<file path="config.mk">
export PLATFORM = asap7
export DESIGN_NAME = health_controller
export DESIGN_NICKNAME = d
export VERILOG_FILES = /design/src/rtl/health_controller_pkg.sv /design/src/rtl/health_channel.sv /design/src/rtl/health_controller.sv
export SDC_FILE = /design/constraint.sdc
export NUM_CORES = 1
export LEC_CHECK = 0
export ABC_CLOCK_PERIOD_IN_PS = 960
export BUFFER_PORTS_ARGS = -buffer_cell BUFx2_ASAP7_75t_R
export CORE_MARGIN = 1
export CORE_UTILIZATION = 40
export CORNER = TC
export DETAILED_ROUTE_END_ITERATION = 10
export SYNTH_ARGS = -nofsm -noshare
export SYNTH_HDL_FRONTEND = slang
export SYNTH_HIERARCHICAL = 1
export SYNTH_MINIMUM_KEEP_SIZE = 0
export SYNTH_SLANG_ARGS = --single-unit
</file>
<file path="constraint.sdc">
# times in ps, capacitances in fF
create_clock -name clk -period 960 [get_ports clk]
set_input_delay 144 -clock clk [delete_from_list [all_inputs] [get_ports clk]]
set_output_delay 144 -clock clk [all_outputs]
set_load 5 [all_outputs]
</file>
<file path="src/rtl/health_controller_pkg.sv">
// Shared health/lives definitions: channel state encodings and default constants.
// Display and score blocks import the same encodings.
package health_controller_pkg;

  typedef enum logic [1:0] {
    ST_ALIVE  = 2'd0,
    ST_INVULN = 2'd1,
    ST_DEAD   = 2'd2
  } health_state_e;

  localparam int DEF_MAX_LIVES = 5;
  localparam int DEF_COOLDOWN  = 20;
  localparam int TIMER_W       = 8;

endpackage

</file>
<file path="src/rtl/health_channel.sv">
// One player's health FSM: lives, damage/heal, invulnerability timer.
// Optional life regeneration is built when HEALTH_REGEN_EN is defined.
module health_channel
  import health_controller_pkg::*;
#(
  parameter int LIVES_W      = 3,
  parameter int MAX_LIVES    = DEF_MAX_LIVES,
  parameter int DMG_W        = 2,
  parameter int COOLDOWN     = DEF_COOLDOWN,
  parameter int REGEN_PERIOD = 64
) (
  input  logic               clk,
  input  logic               rst,
  input  logic               game_en,
  input  logic               restart,
  input  logic               hit,
  input  logic [DMG_W-1:0]   dmg,
  input  logic               heal,
  output logic [LIVES_W-1:0] lives,
  output logic               invuln,
  output logic               hit_ack
);

  health_state_e      state;
  logic [TIMER_W-1:0] timer;
  logic               apply;
  logic               inc;
  logic               regen_tick;
  int                 sum;

`ifdef HEALTH_REGEN_EN
  localparam int RC_W = $clog2(REGEN_PERIOD + 1);
  logic [RC_W-1:0] regen_cnt;

  assign regen_tick = game_en && (state == ST_ALIVE) && !apply &&
                      (lives < LIVES_W'(MAX_LIVES)) &&
                      (regen_cnt == RC_W'(REGEN_PERIOD - 1));

  // Counts only while ALIVE and below the ceiling; applied hits restart it.
  always_ff @(posedge clk or negedge rst) begin
    if (!rst)
      regen_cnt <= '0;
    else if (restart)
      regen_cnt <= '0;
    else if (game_en && state == ST_ALIVE) begin
      if (apply || regen_tick || lives >= LIVES_W'(MAX_LIVES))
        regen_cnt <= '0;
      else
        regen_cnt <= regen_cnt + 1'b1;
    end
  end
`else
  assign regen_tick = 1'b0;
`endif

  // Heal and regen on the same tick merge into a single +1.
  always_comb begin
    apply = (state == ST_ALIVE) && hit && (dmg != '0);
    inc   = (state != ST_DEAD) && (heal || regen_tick);
    sum   = int'(lives) + (inc ? 1 : 0) - (apply ? int'(dmg) : 0);
    if (sum < 0)
      sum = 0;
    else if (sum > MAX_LIVES)
      sum = MAX_LIVES;
  end

  always_ff @(posedge clk or negedge rst) begin
    if (!rst) begin
      state   <= ST_ALIVE;
      lives   <= LIVES_W'(MAX_LIVES);
      timer   <= '0;
      invuln  <= 1'b0;
      hit_ack <= 1'b0;
    end else if (restart) begin
      state   <= ST_ALIVE;
      lives   <= LIVES_W'(MAX_LIVES);
      timer   <= '0;
      invuln  <= 1'b0;
      hit_ack <= 1'b0;
    end else begin
      hit_ack <= 1'b0;
      if (game_en) begin
        lives <= LIVES_W'(sum);
        case (state)
          ST_ALIVE: if (apply) begin
            hit_ack <= 1'b1;
            if (sum == 0) begin
              state  <= ST_DEAD;
              invuln <= 1'b0;
            end else begin
              state  <= ST_INVULN;
              timer  <= TIMER_W'(COOLDOWN);
              invuln <= 1'b1;
            end
          end
          // timer==1 on entry is the last invulnerable tick.
          ST_INVULN: if (timer == TIMER_W'(1)) begin
            state  <= ST_ALIVE;
            timer  <= '0;
            invuln <= 1'b0;
          end else begin
            timer <= timer - 1'b1;
          end
          default: invuln <= 1'b0;
        endcase
      end
    end
  end

endmodule

</file>
<file path="src/rtl/health_controller.sv">
// Multi-player health tracker: one health_channel per player plus game_over register.
// Define HEALTH_REGEN_EN to build per-channel life regeneration.
module health_controller
  import health_controller_pkg::*;
#(
  parameter int N_PLAYERS    = 2,
  parameter int LIVES_W      = 3,
  parameter int MAX_LIVES    = DEF_MAX_LIVES,
  parameter int DMG_W        = 2,
  parameter int COOLDOWN     = DEF_COOLDOWN,
  parameter int REGEN_PERIOD = 64
) (
  input  logic                           clk,
  input  logic                           rst,
  input  logic                           game_en,
  input  logic                           restart,
  input  logic [N_PLAYERS-1:0]           hit,
  input  logic [N_PLAYERS*DMG_W-1:0]     dmg,
  input  logic [N_PLAYERS-1:0]           heal,
  output logic [N_PLAYERS*LIVES_W-1:0]   lives,
  output logic [N_PLAYERS-1:0]           invuln,
  output logic [N_PLAYERS-1:0]           is_dead,
  output logic [N_PLAYERS-1:0]           hit_ack,
  output logic                           game_over
);

  for (genvar i = 0; i < N_PLAYERS; i++) begin : g_ch
    health_channel #(
      .LIVES_W     (LIVES_W),
      .MAX_LIVES   (MAX_LIVES),
      .DMG_W       (DMG_W),
      .COOLDOWN    (COOLDOWN),
      .REGEN_PERIOD(REGEN_PERIOD)
    ) u_ch (
      .clk    (clk),
      .rst    (rst),
      .game_en(game_en),
      .restart(restart),
      .hit    (hit[i]),
      .dmg    (dmg[i*DMG_W +: DMG_W]),
      .heal   (heal[i]),
      .lives  (lives[i*LIVES_W +: LIVES_W]),
      .invuln (invuln[i]),
      .hit_ack(hit_ack[i])
    );
    assign is_dead[i] = (lives[i*LIVES_W +: LIVES_W] == '0);
  end

  always_ff @(posedge clk or negedge rst) begin
    if (!rst)
      game_over <= 1'b0;
    else if (restart)
      game_over <= 1'b0;
    else
      game_over <= &is_dead;
  end

endmodule
</file>
==> results of run 1 <==
==> where the power goes <==
part / leakage (nW) / internal [W] / total [W] / switching, W
clock: 0.964 / 0.0000135 / 0.0000280 / 0.0000144
sequential: 4.87 / 0.0000372 / 0.0000477 / 0.0000105
combinational: 22.8 / 0.0000462 / 0.0000971 / 0.0000508
total: 28.6 / 0.0000970 / 0.000173 / 0.0000758
==> state kept, by name, indices dropped and copies added (netlist names) <==
register	cells
g_ch.u_ch/hit_ack	2
g_ch.u_ch/state	4
game_over	1
g_ch.u_ch/timer	16
g_ch.u_ch/lives	6
g_ch.u_ch/invuln	2
==> worst reg2reg max path, stage delays in order (launching register included) <==
cell	delay, ps
DFFASRHQNx1_ASAP7_75t_R	94
NAND2x2_ASAP7_75t_R	24
OR3x1_ASAP7_75t_R	57
AO21x1_ASAP7_75t_R	37
FAx1_ASAP7_75t_R	44
INVx1_ASAP7_75t_R	35
FAx1_ASAP7_75t_R	81
INVx1_ASAP7_75t_R	31
NAND2x1_ASAP7_75t_R	17
AND5x2_ASAP7_75t_R	40
OR3x2_ASAP7_75t_R	42
AO31x2_ASAP7_75t_R	29
AO32x2_ASAP7_75t_R	38
==> cells in the final DEF (no fill, tap or decap), types with 2 or more instances in the layout <==
cell,count
INVx1_ASAP7_75t_R,41
DFFASRHQNx1_ASAP7_75t_R,31
TIEHIx1_ASAP7_75t_R,31
BUFx2_ASAP7_75t_R,29
AO21x1_ASAP7_75t_R,19
OR3x1_ASAP7_75t_R,17
OA21x2_ASAP7_75t_R,17
AND3x1_ASAP7_75t_R,16
AND2x2_ASAP7_75t_R,15
NAND2x1_ASAP7_75t_R,12
OR2x2_ASAP7_75t_R,10
XNOR2x2_ASAP7_75t_R,9
NOR2x1_ASAP7_75t_R,9
OAI21x1_ASAP7_75t_R,8
AND4x1_ASAP7_75t_R,6
OA211x2_ASAP7_75t_R,6
AOI21x1_ASAP7_75t_R,6
AO32x1_ASAP7_75t_R,5
OR4x1_ASAP7_75t_R,4
NOR3x1_ASAP7_75t_R,3
AO22x2_ASAP7_75t_R,3
AND5x1_ASAP7_75t_R,3
AND3x2_ASAP7_75t_R,3
FAx1_ASAP7_75t_R,3
NAND2x2_ASAP7_75t_R,2
AND4x2_ASAP7_75t_R,2
OAI22x1_ASAP7_75t_R,2
AO221x1_ASAP7_75t_R,2
OA33x2_ASAP7_75t_R,2
OR5x1_ASAP7_75t_R,2
NAND3x1_ASAP7_75t_R,2
AO31x2_ASAP7_75t_R,2
AOI211x1_ASAP7_75t_R,2
==> logic make-up (layout without fill, tap and decap cells) <==
kind of cell / after synthesis / in the layout / synth area share (%)
AOI/OAI and AO/OA: 81 / 81 / 25.4
xor gates and xnor gates: 10 / 10 / 4.26
adders and majority gates: 3 / 3 / 1.63
DFF: 31 / 31 / 31.2
buffers and inverters: 54 / 74 / 8.44
and+or+nand+nor: 109 / 109 / 28.8
other: 3 / 31 / 0.348
==> area by class of cell <==
cell class                 instances  area [µm²]  share of cell area [%]
tap                               70        2.04                    4.84
sequential                        31        11.8                    27.9
multi-input combinational        203        22.6                    53.6
timing repair buffer              24        1.75                    4.15
clock buffer                       7       0.744                    1.76
tie                               31        1.36                    3.22
inverter                          42        1.85                    4.39
clock inverter                     1      0.0729                   0.173
==> routing by layer <==
layer,vias up,track usage (%),routed length (µm)
M7,-,0,0
M6,0,0,0
M5,0,1.80,20
M4,24,1.82,49
M3,141,12.9,345
M2,1568,14.8,292
M1,1082,-,-
==> worst max-delay path by stage <==
stage / startpoint / slack [ps] / end
6_report: hit[1] / 377 / g_ch[1].u_ch/timer[7]
5_1_grt: hit[1] / 360 / g_ch[1].u_ch/timer[7]
4_1_cts: hit[1] / 382 / g_ch[1].u_ch/timer[7]
3_5_place_dp: hit[1] / 327 / g_ch[1].u_ch/timer[7]
3_3_place_gp: hit[1] / 337 / g_ch[1].u_ch/timer[7]
2_1_floorplan: hit[1] / 397 / g_ch[1].u_ch/timer[7]
==> per-stage QoR <==
| stage | cells | worst slack, ps |
|---|---|---|
| global route | 409 | 360 |
| CTS | 409 | 382 |
| floorplan | 319 | 397 |
| global placement | 401 | 337 |
| finish | 409 | 377 |
| detailed placement | 401 | 327 |
==> impl_summary.log, run 1 <==
[metrics] I/O pin count: 25
[metrics] Crit path depth: 13
[metrics] peak ir drop on the vdd network: approximately 0.0008 V
[metrics] first-pass GRT wire length: 1160 µm
[metrics] most used flip-flop cell after synthesis: DFFASRHQNx1_ASAP7_75t_R
[metrics] Total Routed Length: around 710 µm
[metrics] detail-routed net length per standard cell: 1.73 µm
[metrics] first-iteration detailed-routing DRC count: between 60 and 70
[metrics] part of the Yosys area used for sequential elements: between 30 and 40%
[metrics] count leader, synth: INVx1_ASAP7_75t_R
[metrics] GRT Resource Usage Total: 6.42%
[metrics] cells along the critical path: BUFx2 > NAND2x1 > OR3x1 > AO21x1 > FAx1 > INVx1 > FAx1 > INVx1 > NAND2x1 > AND5x2 > OR3x2 > AO31x2 > AO32x2
[metrics] vias in the first global route: about 2,600
[metrics] Setup Viol. Count Final: 0
[metrics] min-delay worst type: reg -> reg
[metrics] Horiz. Die Dim: 11.7 µm
[metrics] cts bufs inserted: 5
[metrics] Cells after Synth: 291
[metrics] worst-path fanout max: 8
[metrics] crit path max-delay cell type: FAx1_ASAP7_75t_R
[metrics] via count: roughly 2,800
[metrics] unrepaired setup endpoints after global routing: false
[metrics] share of async-settable or async-resettable flops after synthesis: 100%
[metrics] Detailed Place HPWL: between 500 and 600 µm
[metrics] highest clock rate: 1710 MHz
[metrics] number of endpoints with negative hold slack in the final report: 0
[metrics] slack of the worst reg-to-reg path: 386 ps
[metrics] flops & latches, synth: 31
[metrics] endpoint kind of the worst setup timing path: register
[metrics] remaining max-slew budget at the tightest pin: 54.5%
[metrics] count of buffers added by post-CTS timing repair for setup: 0
[metrics] largest net degree at the start of global routing: 32
[metrics] worst min-delay path endpoint: g_ch[1].u_ch/invuln
[metrics] number of vias per cell after detailed routing: 6.88
[metrics] Yosys top cell area share: between 30% and 40%
[metrics] share of the clock period used by the worst path: between 60% and 70%
[metrics] worst setup path category: in -> reg
[metrics] max-slew violation count: 0
[metrics] vertical die dimension: 11.7 µm
[metrics] run status: finished clean
[metrics] source of the worst hold timing path: g_ch[1].u_ch/invuln
[metrics] source-to-sink clock delay at the later pin of the worst-skew pair: 52 ps
[metrics] number of buffers inserted by port buffering: 24
[metrics] count of buffer and inverter cells on the critical path: 3
[metrics] GR Overflow Total: 0
[metrics] Post-CTS Hold Buffers: 0
[metrics] final net count: around 350
[metrics] Avg Cell Area, Syn: 0.129 µm²
[metrics] final core area utilization: between 40% and 50%
[metrics] diodes inserted: 0
[metrics] Unique masters post-synth: 47
[metrics] setup TNS: 0 ps
[metrics] number of gates given a new drive strength after cts: 0
[metrics] standard cell core area: between 90 and 100 µm²
[metrics] Initial Utilization: between 40 and 50%
[metrics] number of warnings issued by yosys: 34
[metrics] cell type with the highest aggregate area in the netlist: DFFASRHQNx1_ASAP7_75t_R
[metrics] TritonCTS clock tree: built
[metrics] Syn-to-layout area delta: 12.0%
[metrics] post-route total power: between 0.00015 and 0.0002 W
[metrics] hold depth: 1
[metrics] count of antenna-violating nets left after detailed routing: 0
[metrics] sort of element at the start of the critical path: primary input
[metrics] Worst Skew: roughly 5.2 ps
[metrics] summed instance area of the synthesized netlist: 37.7 µm²
[metrics] P per Cell Area: between 4000 and 5000 nW/µm²
[metrics] stage delay of the slowest cell on the critical path: 81 ps
[metrics] final RePlAce weighted congestion: approximately 0.53
[metrics] clock period minus final worst setup slack: about 580 ps
[metrics] clock slew at the register clock pins of the worst setup and hold paths: ~30 ps
[metrics] beginning of the worst register-to-register path: g_ch[1].u_ch/state[1]
[metrics] H-tree depth: 2
[metrics] fillcell total: between 500 and 600
[metrics] clock sink count: 31
[metrics] Critical Path RT: between 1000 and 1500 ps
[metrics] die footprint: 137 µm²
[metrics] deepest clock path buffer count: 2
[metrics] detailed-router iteration count before antenna repair: 4
[metrics] synth cell count leaders: INVx1_ASAP7_75t_R, DFFASRHQNx1_ASAP7_75t_R, AO21x1_ASAP7_75t_R, OA21x2_ASAP7_75t_R, OR3x1_ASAP7_75t_R
[metrics] cell depth of the worst flop-to-flop path: 12
[metrics] count of max-cap constraint violations: 0
[metrics] DRC violation count after routing: 0
[metrics] slew at the pin with the worst max-slew slack: between 100 and 150 ps
[metrics] area of all placed cells without fillers: approximately 42 µm²
[metrics] FP Rows: 35
[metrics] arrival time worst endpoint: about 630 ps
[metrics] destination of the worst register-to-register timing path: g_ch[1].u_ch/timer[7]
[metrics] Top delay family on crit path: simple AND/OR/NAND/NOR gates
[metrics] leading cell types by total area after synthesis: DFFASRHQNx1_ASAP7_75t_R, INVx1_ASAP7_75t_R, OA21x2_ASAP7_75t_R, AO21x1_ASAP7_75t_R, OR3x1_ASAP7_75t_R
[metrics] worst hold-check slack: 54.7 ps
[metrics] share of layout cells above drive strength 1: roughly a third
[metrics] root buffer cell: BUFx2_ASAP7_75t_R
[metrics] placed cell areas: around 41 µm²
[metrics] Pleak: 28.6 nW
Note: power is estimated with default switching activity, not from simulation.
==> run 2, diff against run 1 <==
Settings changed: ABC_CLOCK_PERIOD_IN_PS 960 to 490.
Clock period 960 ps to 490 ps, I/O delays scaled along.
==> run 2 against run 1 <==
  * Routed wire length up 6.2%
  * Non-clock buffer count up 23
  * Register-to-register slack lost 380 ps
  * Sequential cell count unchanged
  * Die area did not move
  * Sequential share of layout area shrank 1.3 points
  * Clock power rose by 99%
==> impl_summary.log, run 2 (same netlist as run 1, synthesis figures left out) <==
[metrics] destination of the worst register-to-register timing path: g_ch[1].u_ch/timer[7]
[metrics] first-pass GRT wire length: 1270 µm (+9.8%)
[metrics] unrepaired setup endpoints after global routing: true
[metrics] placed cell areas: 43.2 µm² (+4.4%)
[metrics] cell depth of the worst flop-to-flop path: 11 (-1)
[metrics] H-tree depth: 2 (unchanged)
[metrics] Syn-to-layout area delta: 17.3%
[metrics] min-delay worst type: in -> async
[metrics] DRC violation count after routing: 0 (unchanged)
[metrics] I/O pin count: 25 (unchanged)
[metrics] sort of element at the start of the critical path: register
[metrics] Initial Utilization: 41.2% (unchanged)
[metrics] Horiz. Die Dim: 11.7 µm (unchanged)
[metrics] peak ir drop on the vdd network: 0.00167 V (+110%)
[metrics] share of layout cells above drive strength 1: 37.3% (+4.3 points)
[metrics] most frequent standard cell in the layout excluding fill and tap cells: INVx1_ASAP7_75t_R
[metrics] final worst slack: 6.65 ps (-370 ps)
[metrics] final RePlAce weighted congestion: 0.540 (+1.2%)
[metrics] deepest clock path buffer count: 2 (unchanged)
[metrics] fillcell total: 506 (-0.59%)
[metrics] run status: finished clean
[metrics] setup TNS: 0 ps (unchanged)
[metrics] P per Cell Area: 8050 nW/µm² (+96%)
[metrics] commonest cells after routing, fill and taps aside: INVx1_ASAP7_75t_R, DFFASRHQNx1_ASAP7_75t_R, TIEHIx1_ASAP7_75t_R
[metrics] final net count: 376 (+6.5%)
[metrics] Setup Viol. Count Final: 0 (unchanged)
[metrics] clock sink count: 31 (unchanged)
[metrics] diodes inserted: 0 (unchanged)
[metrics] registers with the highest flip-flop counts: g_ch.u_ch/timer (16), g_ch.u_ch/lives (6), g_ch.u_ch/state (4)
[metrics] source-to-sink clock delay at the later pin of the worst-skew pair: 53 ps (about the same)
[metrics] worst-path fanout max: 6 (-2)
[metrics] Total Routed Length: 753 µm (+6.2%)
[metrics] arrival time worst endpoint: 532 ps (-97 ps)
[metrics] cts bufs inserted: 5 (unchanged)
[metrics] beginning of the worst register-to-register path: g_ch[1].u_ch/state[0]
[metrics] largest net degree at the start of global routing: 32 (unchanged)
[metrics] number of flip-flops in the largest register: 16 (unchanged)
[metrics] number of buffers inserted by port buffering: 24 (unchanged)
[metrics] number of endpoints with negative hold slack in the final report: 0 (unchanged)
[metrics] max-slew violation count: 0 (unchanged)
[metrics] standard cell core area: 91.3 µm² (unchanged)
[metrics] clock slew at the register clock pins of the worst setup and hold paths: 33 ps (+3 ps)
[metrics] via count: 2,930 (+4.1%)
[metrics] post-route total power: 0.000356 W (+110%)
[metrics] worst setup path category: reg -> reg
[metrics] Pleak: 31.9 nW (+11%)
[metrics] largest register by flop count: g_ch.u_ch/timer
[metrics] Post-CTS Hold Buffers: 0 (unchanged)
[metrics] slew at the pin with the worst max-slew slack: 154 ps (+8.44 ps)
[metrics] Detailed Place HPWL: 568 µm (+7.1%)
[metrics] Worst Skew: 5.99 ps (+0.792 ps)
[metrics] count of max-cap constraint violations: 0 (unchanged)
[metrics] number of vias per cell after detailed routing: 6.78 (-1.5%)
[metrics] clock period minus final worst setup slack: 483 ps
[metrics] GR Overflow Total: 0 (unchanged)
[metrics] FP Rows: 35 (unchanged)
[metrics] Critical Path RT: 539 ps (-467 ps)
[metrics] detail-routed net length per standard cell: 1.74 µm (+0.55%)
[metrics] die footprint: 137 µm² (unchanged)
[metrics] share of the clock period used by the worst path: between 90 and 100%
[metrics] GRT Resource Usage Total: 7.00% (+0.58 points)
[metrics] remaining max-slew budget at the tightest pin: 51.8% (-2.6 points)
[metrics] TritonCTS clock tree: built
[metrics] number of gates given a new drive strength after cts: 0 (unchanged)
[metrics] vias in the first global route: 2,789 (+7.5%)
[metrics] detailed-router iteration count before antenna repair: 3 (-1)
[metrics] slack of the worst reg-to-reg path: 7 ps (-379 ps)
[metrics] vertical die dimension: 11.7 µm (unchanged)
[metrics] first-iteration detailed-routing DRC count: 64 (unchanged)
[metrics] final core area utilization: 48.4% (+2.2 points)
[metrics] Placement Setup Slack: -9.81 ps (-337 ps)
[metrics] area of all placed cells without fillers: 44.2 µm² (+4.8%)
[metrics] endpoint kind of the worst setup timing path: register
[metrics] count of antenna-violating nets left after detailed routing: 0 (unchanged)
[metrics] highest clock rate: just over 2000 MHz
[metrics] root buffer cell: BUFx2_ASAP7_75t_R
## run 2: worst max path at each step
stage	cells after the start	startpoint	end	slack (ps)
floorplan	13	g_ch[1].u_ch/state[0]	g_ch[1].u_ch/timer[7]	-15
global placement	12	hit[1]	g_ch[1].u_ch/timer[7]	-3
detailed placement	12	hit[1]	g_ch[1].u_ch/timer[7]	-10
CTS	11	g_ch[1].u_ch/state[0]	g_ch[1].u_ch/timer[7]	-1
global route	12	g_ch[1].u_ch/state[1]	g_ch[1].u_ch/timer[7]	-14
finish	11	g_ch[1].u_ch/state[0]	g_ch[1].u_ch/timer[7]	7
## run 2: report_power, final
part           internal, W  total [W]  leakage, nW  switching, W
combinational     0.000103   0.000209         26.0      0.000106
sequential       0.0000729  0.0000912         4.87     0.0000183
clock            0.0000266  0.0000556        0.964     0.0000290
total             0.000203   0.000356         31.9      0.000153
## run 2: final cells by class
cell class	instances	area (µm²)	share of cell area, %
inverter	42	1.85	4.19
multi-input combinational	203	22.6	51.2
tap	70	2.04	4.62
clock inverter	1	0.0729	0.165
timing repair buffer	47	3.76	8.51
tie	31	1.36	3.07
sequential	31	11.8	26.6
clock buffer	7	0.744	1.68
## run 2: what timing repair did
item | in CTS | in global routing
pin swaps | 8 | 10
setup buffers | 0 | 2
endpoints found under the setup margin | 1 | 11
## run 2: per-layer routing
metal  routed length, µm  track usage, %  vias up
M7                     0               0        -
M6                     0               0        0
M5                    18            1.52        0
M4                    51            1.56       22
M3                   377            14.3      144
M2                   306            16.6     1634
M1                     -               -     1130
## run 2: critical path: stages (launching register included)
cell and delay, ps:
DFFASRHQNx1_ASAP7_75t_R 81, AND4x2_ASAP7_75t_R 47, XNOR2x2_ASAP7_75t_R 39, FAx1_ASAP7_75t_R 26, INVx1_ASAP7_75t_R 26, FAx1_ASAP7_75t_R 78, INVx1_ASAP7_75t_R 30, NAND2x1_ASAP7_75t_R 17
AND5x2_ASAP7_75t_R 29, OR3x2_ASAP7_75t_R 41, AO31x2_ASAP7_75t_R 28, AO32x2_ASAP7_75t_R 38
## run 2: stage by stage
stage	hold slack [ps]	std cells
2_1_floorplan	46.8	319
3_3_place_gp	57.6	422
3_5_place_dp	57.6	422
4_1_cts	44.1	430
5_1_grt	45.4	432
6_report	41.8	432
==> run 3, diff against run 2 <==
Settings changed: ABC_CLOCK_PERIOD_IN_PS 490 to 500, PLACE_DENSITY from default to 0.56.
Clock period 490 ps to 500 ps, I/O delays scaled along.
==> run 3 against run 2 <==
  * Worst setup slack got worse by 1.5 ps
  * Clock power fell by 2%
  * Largest cell class unchanged
  * Final area is 0.59% lower
  * Critical endpoint unchanged
  * Maximum frequency fell by 2.3%
==> impl_summary.log, run 3 (same netlist as run 1, synthesis figures left out) <==
[metrics] largest register by flop count: g_ch.u_ch/timer
[metrics] area of all placed cells without fillers: 43.9 µm² (-0.59%)
[metrics] GRT Resource Usage Total: 6.71% (-0.28 points)
[metrics] cells along the critical path: NAND2x2 > OR3x1 > AO21x1 > FAx1 > INVx1 > FAx1 > INVx1 > NAND2x1 > AND5x2 > OR3x2 > AO31x2 > AO32x2
[metrics] number of flip-flops in the largest register: 16 (unchanged)
[metrics] start point of the critical path: g_ch[1].u_ch/state[1]
[metrics] cts bufs inserted: 5 (unchanged)
[metrics] crit path max-delay cell type: DFFASRHQNx1_ASAP7_75t_R
[metrics] capturing element of the worst setup path: g_ch[1].u_ch/timer[7]
[metrics] share of the clock period used by the worst path: 99.0% (+0.33 points)
[metrics] P per Cell Area: 7940 nW/µm² (-1.4%)
[metrics] sort of element at the start of the critical path: register
[metrics] slew at the pin with the worst max-slew slack: 151 ps (-3.19 ps)
[metrics] worst-path fanout max: 6 (unchanged)
[metrics] Placement Setup Slack: -4.97 ps (+4.84 ps)
[metrics] Worst Skew: 5.61 ps (-0.384 ps)
[metrics] I/O pin count: 25 (unchanged)
[metrics] number of endpoints with negative hold slack in the final report: 0 (unchanged)
[metrics] Pleak: 31.5 nW (-1.1%)
[metrics] largest net degree at the start of global routing: 32 (unchanged)
[metrics] H-tree depth: 2 (unchanged)
[metrics] destination of the worst register-to-register timing path: g_ch[1].u_ch/timer[7]
[metrics] clock sink count: 31 (unchanged)
[metrics] peak ir drop on the vdd network: 0.00186 V (+12%)
[metrics] Total Routed Length: 739 µm (-1.9%)
[metrics] placed cell areas: 42.9 µm² (-0.61%)
[metrics] share of layout cells above drive strength 1: 36.8% (-0.52 points)
[metrics] registers with the highest flip-flop counts: g_ch.u_ch/timer (16), g_ch.u_ch/lives (6), g_ch.u_ch/state (4)
[metrics] final RePlAce weighted congestion: 0.532 (-1.6%)
[metrics] final std cells w/o fill: 429 (-0.69%)
[metrics] Top delay family on crit path: simple AND/OR/NAND/NOR gates
[metrics] stage delay of the slowest cell on the critical path: 81 ps (about the same)
[metrics] Detailed Place HPWL: 560 µm (-1.3%)
[metrics] diodes inserted: 0 (unchanged)
[metrics] die footprint: 137 µm² (unchanged)
[metrics] deepest clock path buffer count: 2 (unchanged)
[metrics] setup TNS: 0 ps (unchanged)
[metrics] number of gates given a new drive strength after cts: 0 (unchanged)
[metrics] count of buffer and inverter cells on the critical path: 2 (unchanged)
[metrics] slack of the worst reg-to-reg path: 5 ps (-2 ps)
[metrics] Syn-to-layout area delta: 16.6%
[metrics] FP Rows: 35 (unchanged)
[metrics] number of vias per cell after detailed routing: 6.71 (-1.0%)
[metrics] Initial Utilization: 41.2% (unchanged)
[metrics] root buffer cell: BUFx2_ASAP7_75t_R
[metrics] min-delay worst type: in -> async
[metrics] count of antenna-violating nets left after detailed routing: 0 (unchanged)
[metrics] number of placed instances, taps included: 419 (-0.71%)
[metrics] clock slew at the register clock pins of the worst setup and hold paths: 36 ps (+3 ps)
[metrics] Post-CTS Hold Buffers: 0 (unchanged)
[metrics] run status: finished clean
[metrics] clock period minus final worst setup slack: 495 ps (+11.5 ps)
[metrics] highest clock rate: 2020 MHz (-2.3%)
[metrics] TritonCTS clock tree: built
[metrics] most frequent standard cell in the layout excluding fill and tap cells: INVx1_ASAP7_75t_R
[metrics] beginning of the worst register-to-register path: g_ch[1].u_ch/state[1]
[metrics] cell depth of the worst flop-to-flop path: 12 (+1)
[metrics] final worst slack: 5.14 ps (-1.50 ps)
[metrics] vias in the first global route: 2,620 (-6.1%)
[metrics] Setup Viol. Count Final: 0 (unchanged)
[metrics] count of max-cap constraint violations: 0 (unchanged)
[metrics] worst setup path category: reg -> reg
[metrics] vertical die dimension: 11.7 µm (unchanged)
[metrics] detail-routed net length per standard cell: 1.72 µm (-1.2%)
[metrics] detailed-router iteration count before antenna repair: 3 (unchanged)
[metrics] standard cell core area: 91.3 µm² (unchanged)
[metrics] unrepaired setup endpoints after global routing: true
[metrics] M2 Routed Length: 322 µm (+5.2%)
[metrics] Crit path depth: 12 (+1)
[metrics] wire length on M4: 38 µm (-25%)
[metrics] endpoint kind of the worst setup timing path: register
[metrics] source-to-sink clock delay at the later pin of the worst-skew pair: 53 ps (about the same)
[metrics] GR Overflow Total: 0 (unchanged)
[metrics] number of buffers inserted by port buffering: 24 (unchanged)
[metrics] arrival time worst endpoint: 544 ps (+12 ps)
[metrics] length of routed M3 wiring: 357 µm (-5.3%)
[metrics] final net count: 373 (-0.80%)
[metrics] via count: 2,880 (-1.7%)
[metrics] uppermost routed layer: M5
[metrics] commonest cells after routing, fill and taps aside: INVx1_ASAP7_75t_R, DFFASRHQNx1_ASAP7_75t_R, TIEHIx1_ASAP7_75t_R
[metrics] first-pass GRT wire length: 1210 µm (-5.0%)
[metrics] DRC violation count after routing: 0 (unchanged)
[metrics] remaining max-slew budget at the tightest pin: 52.8% (+1.0 points)
[metrics] first-iteration detailed-routing DRC count: 58 (-9.4%)
[metrics] Horiz. Die Dim: 11.7 µm (unchanged)
[metrics] max-slew violation count: 0 (unchanged)
[metrics] Critical Path RT: 549 ps (+10 ps)
[metrics] count of buffers added by post-CTS timing repair for setup: 0 (unchanged)
==> run 3: final cells by class <==
| type | instances | area (µm²) |
|---|---|---|
| clock buffer | 7 | 0.744 |
| inverter | 42 | 1.85 |
| clock inverter | 1 | 0.0729 |
| timing repair buffer | 44 | 3.50 |
| tie | 31 | 1.36 |
| multi-input combinational | 203 | 22.6 |
| sequential | 31 | 11.8 |
| tap | 70 | 2.04 |
| fill | 503 | 47.4 |
==> run 3: per-stage QoR <==
| step | power [W] | util [%] | hold WS, ps |
|---|---|---|---|
| 6_report | 0.000349 | 48.1 | 40.9 |
| 3_3_place_gp | 0.000293 | 47.0 | 58.1 |
| 3_5_place_dp | 0.000293 | 47.0 | 58.0 |
| 2_1_floorplan | 0.000263 | - | 48.3 |
| 4_1_cts | 0.000347 | 47.9 | 43.1 |
| 5_1_grt | 0.000362 | 48.1 | 44.0 |
==> run 3: worst min path at each step <==
stage	startpoint	end	slack (ps)	cells past startpoint
2_1_floorplan	rst	g_ch[0].u_ch/lives[0]	48	0
3_3_place_gp	g_ch[1].u_ch/invuln	g_ch[1].u_ch/invuln	58	1
3_5_place_dp	g_ch[0].u_ch/invuln	g_ch[0].u_ch/invuln	58	1
4_1_cts	rst	g_ch[1].u_ch/lives[1]	43	1
5_1_grt	rst	g_ch[1].u_ch/lives[1]	44	1
6_report	rst	g_ch[1].u_ch/lives[1]	41	1
==> run 3: per-layer routing <==
metal	vias to the layer above	track usage [%]
M6	0	0
M4	23	1.59
M5	0	1.80
M2	1625	16.4
M1	1122	-
M7	-	0
M3	110	13.0
==> run 3: power breakdown <==
part / leakage [nW] / switching (W) / internal [W]
registers: 4.87 / 0.0000184 / 0.0000715
logic: 25.7 / 0.000103 / 0.000101
clock network: 0.964 / 0.0000287 / 0.0000260
total: 31.5 / 0.000150 / 0.000198
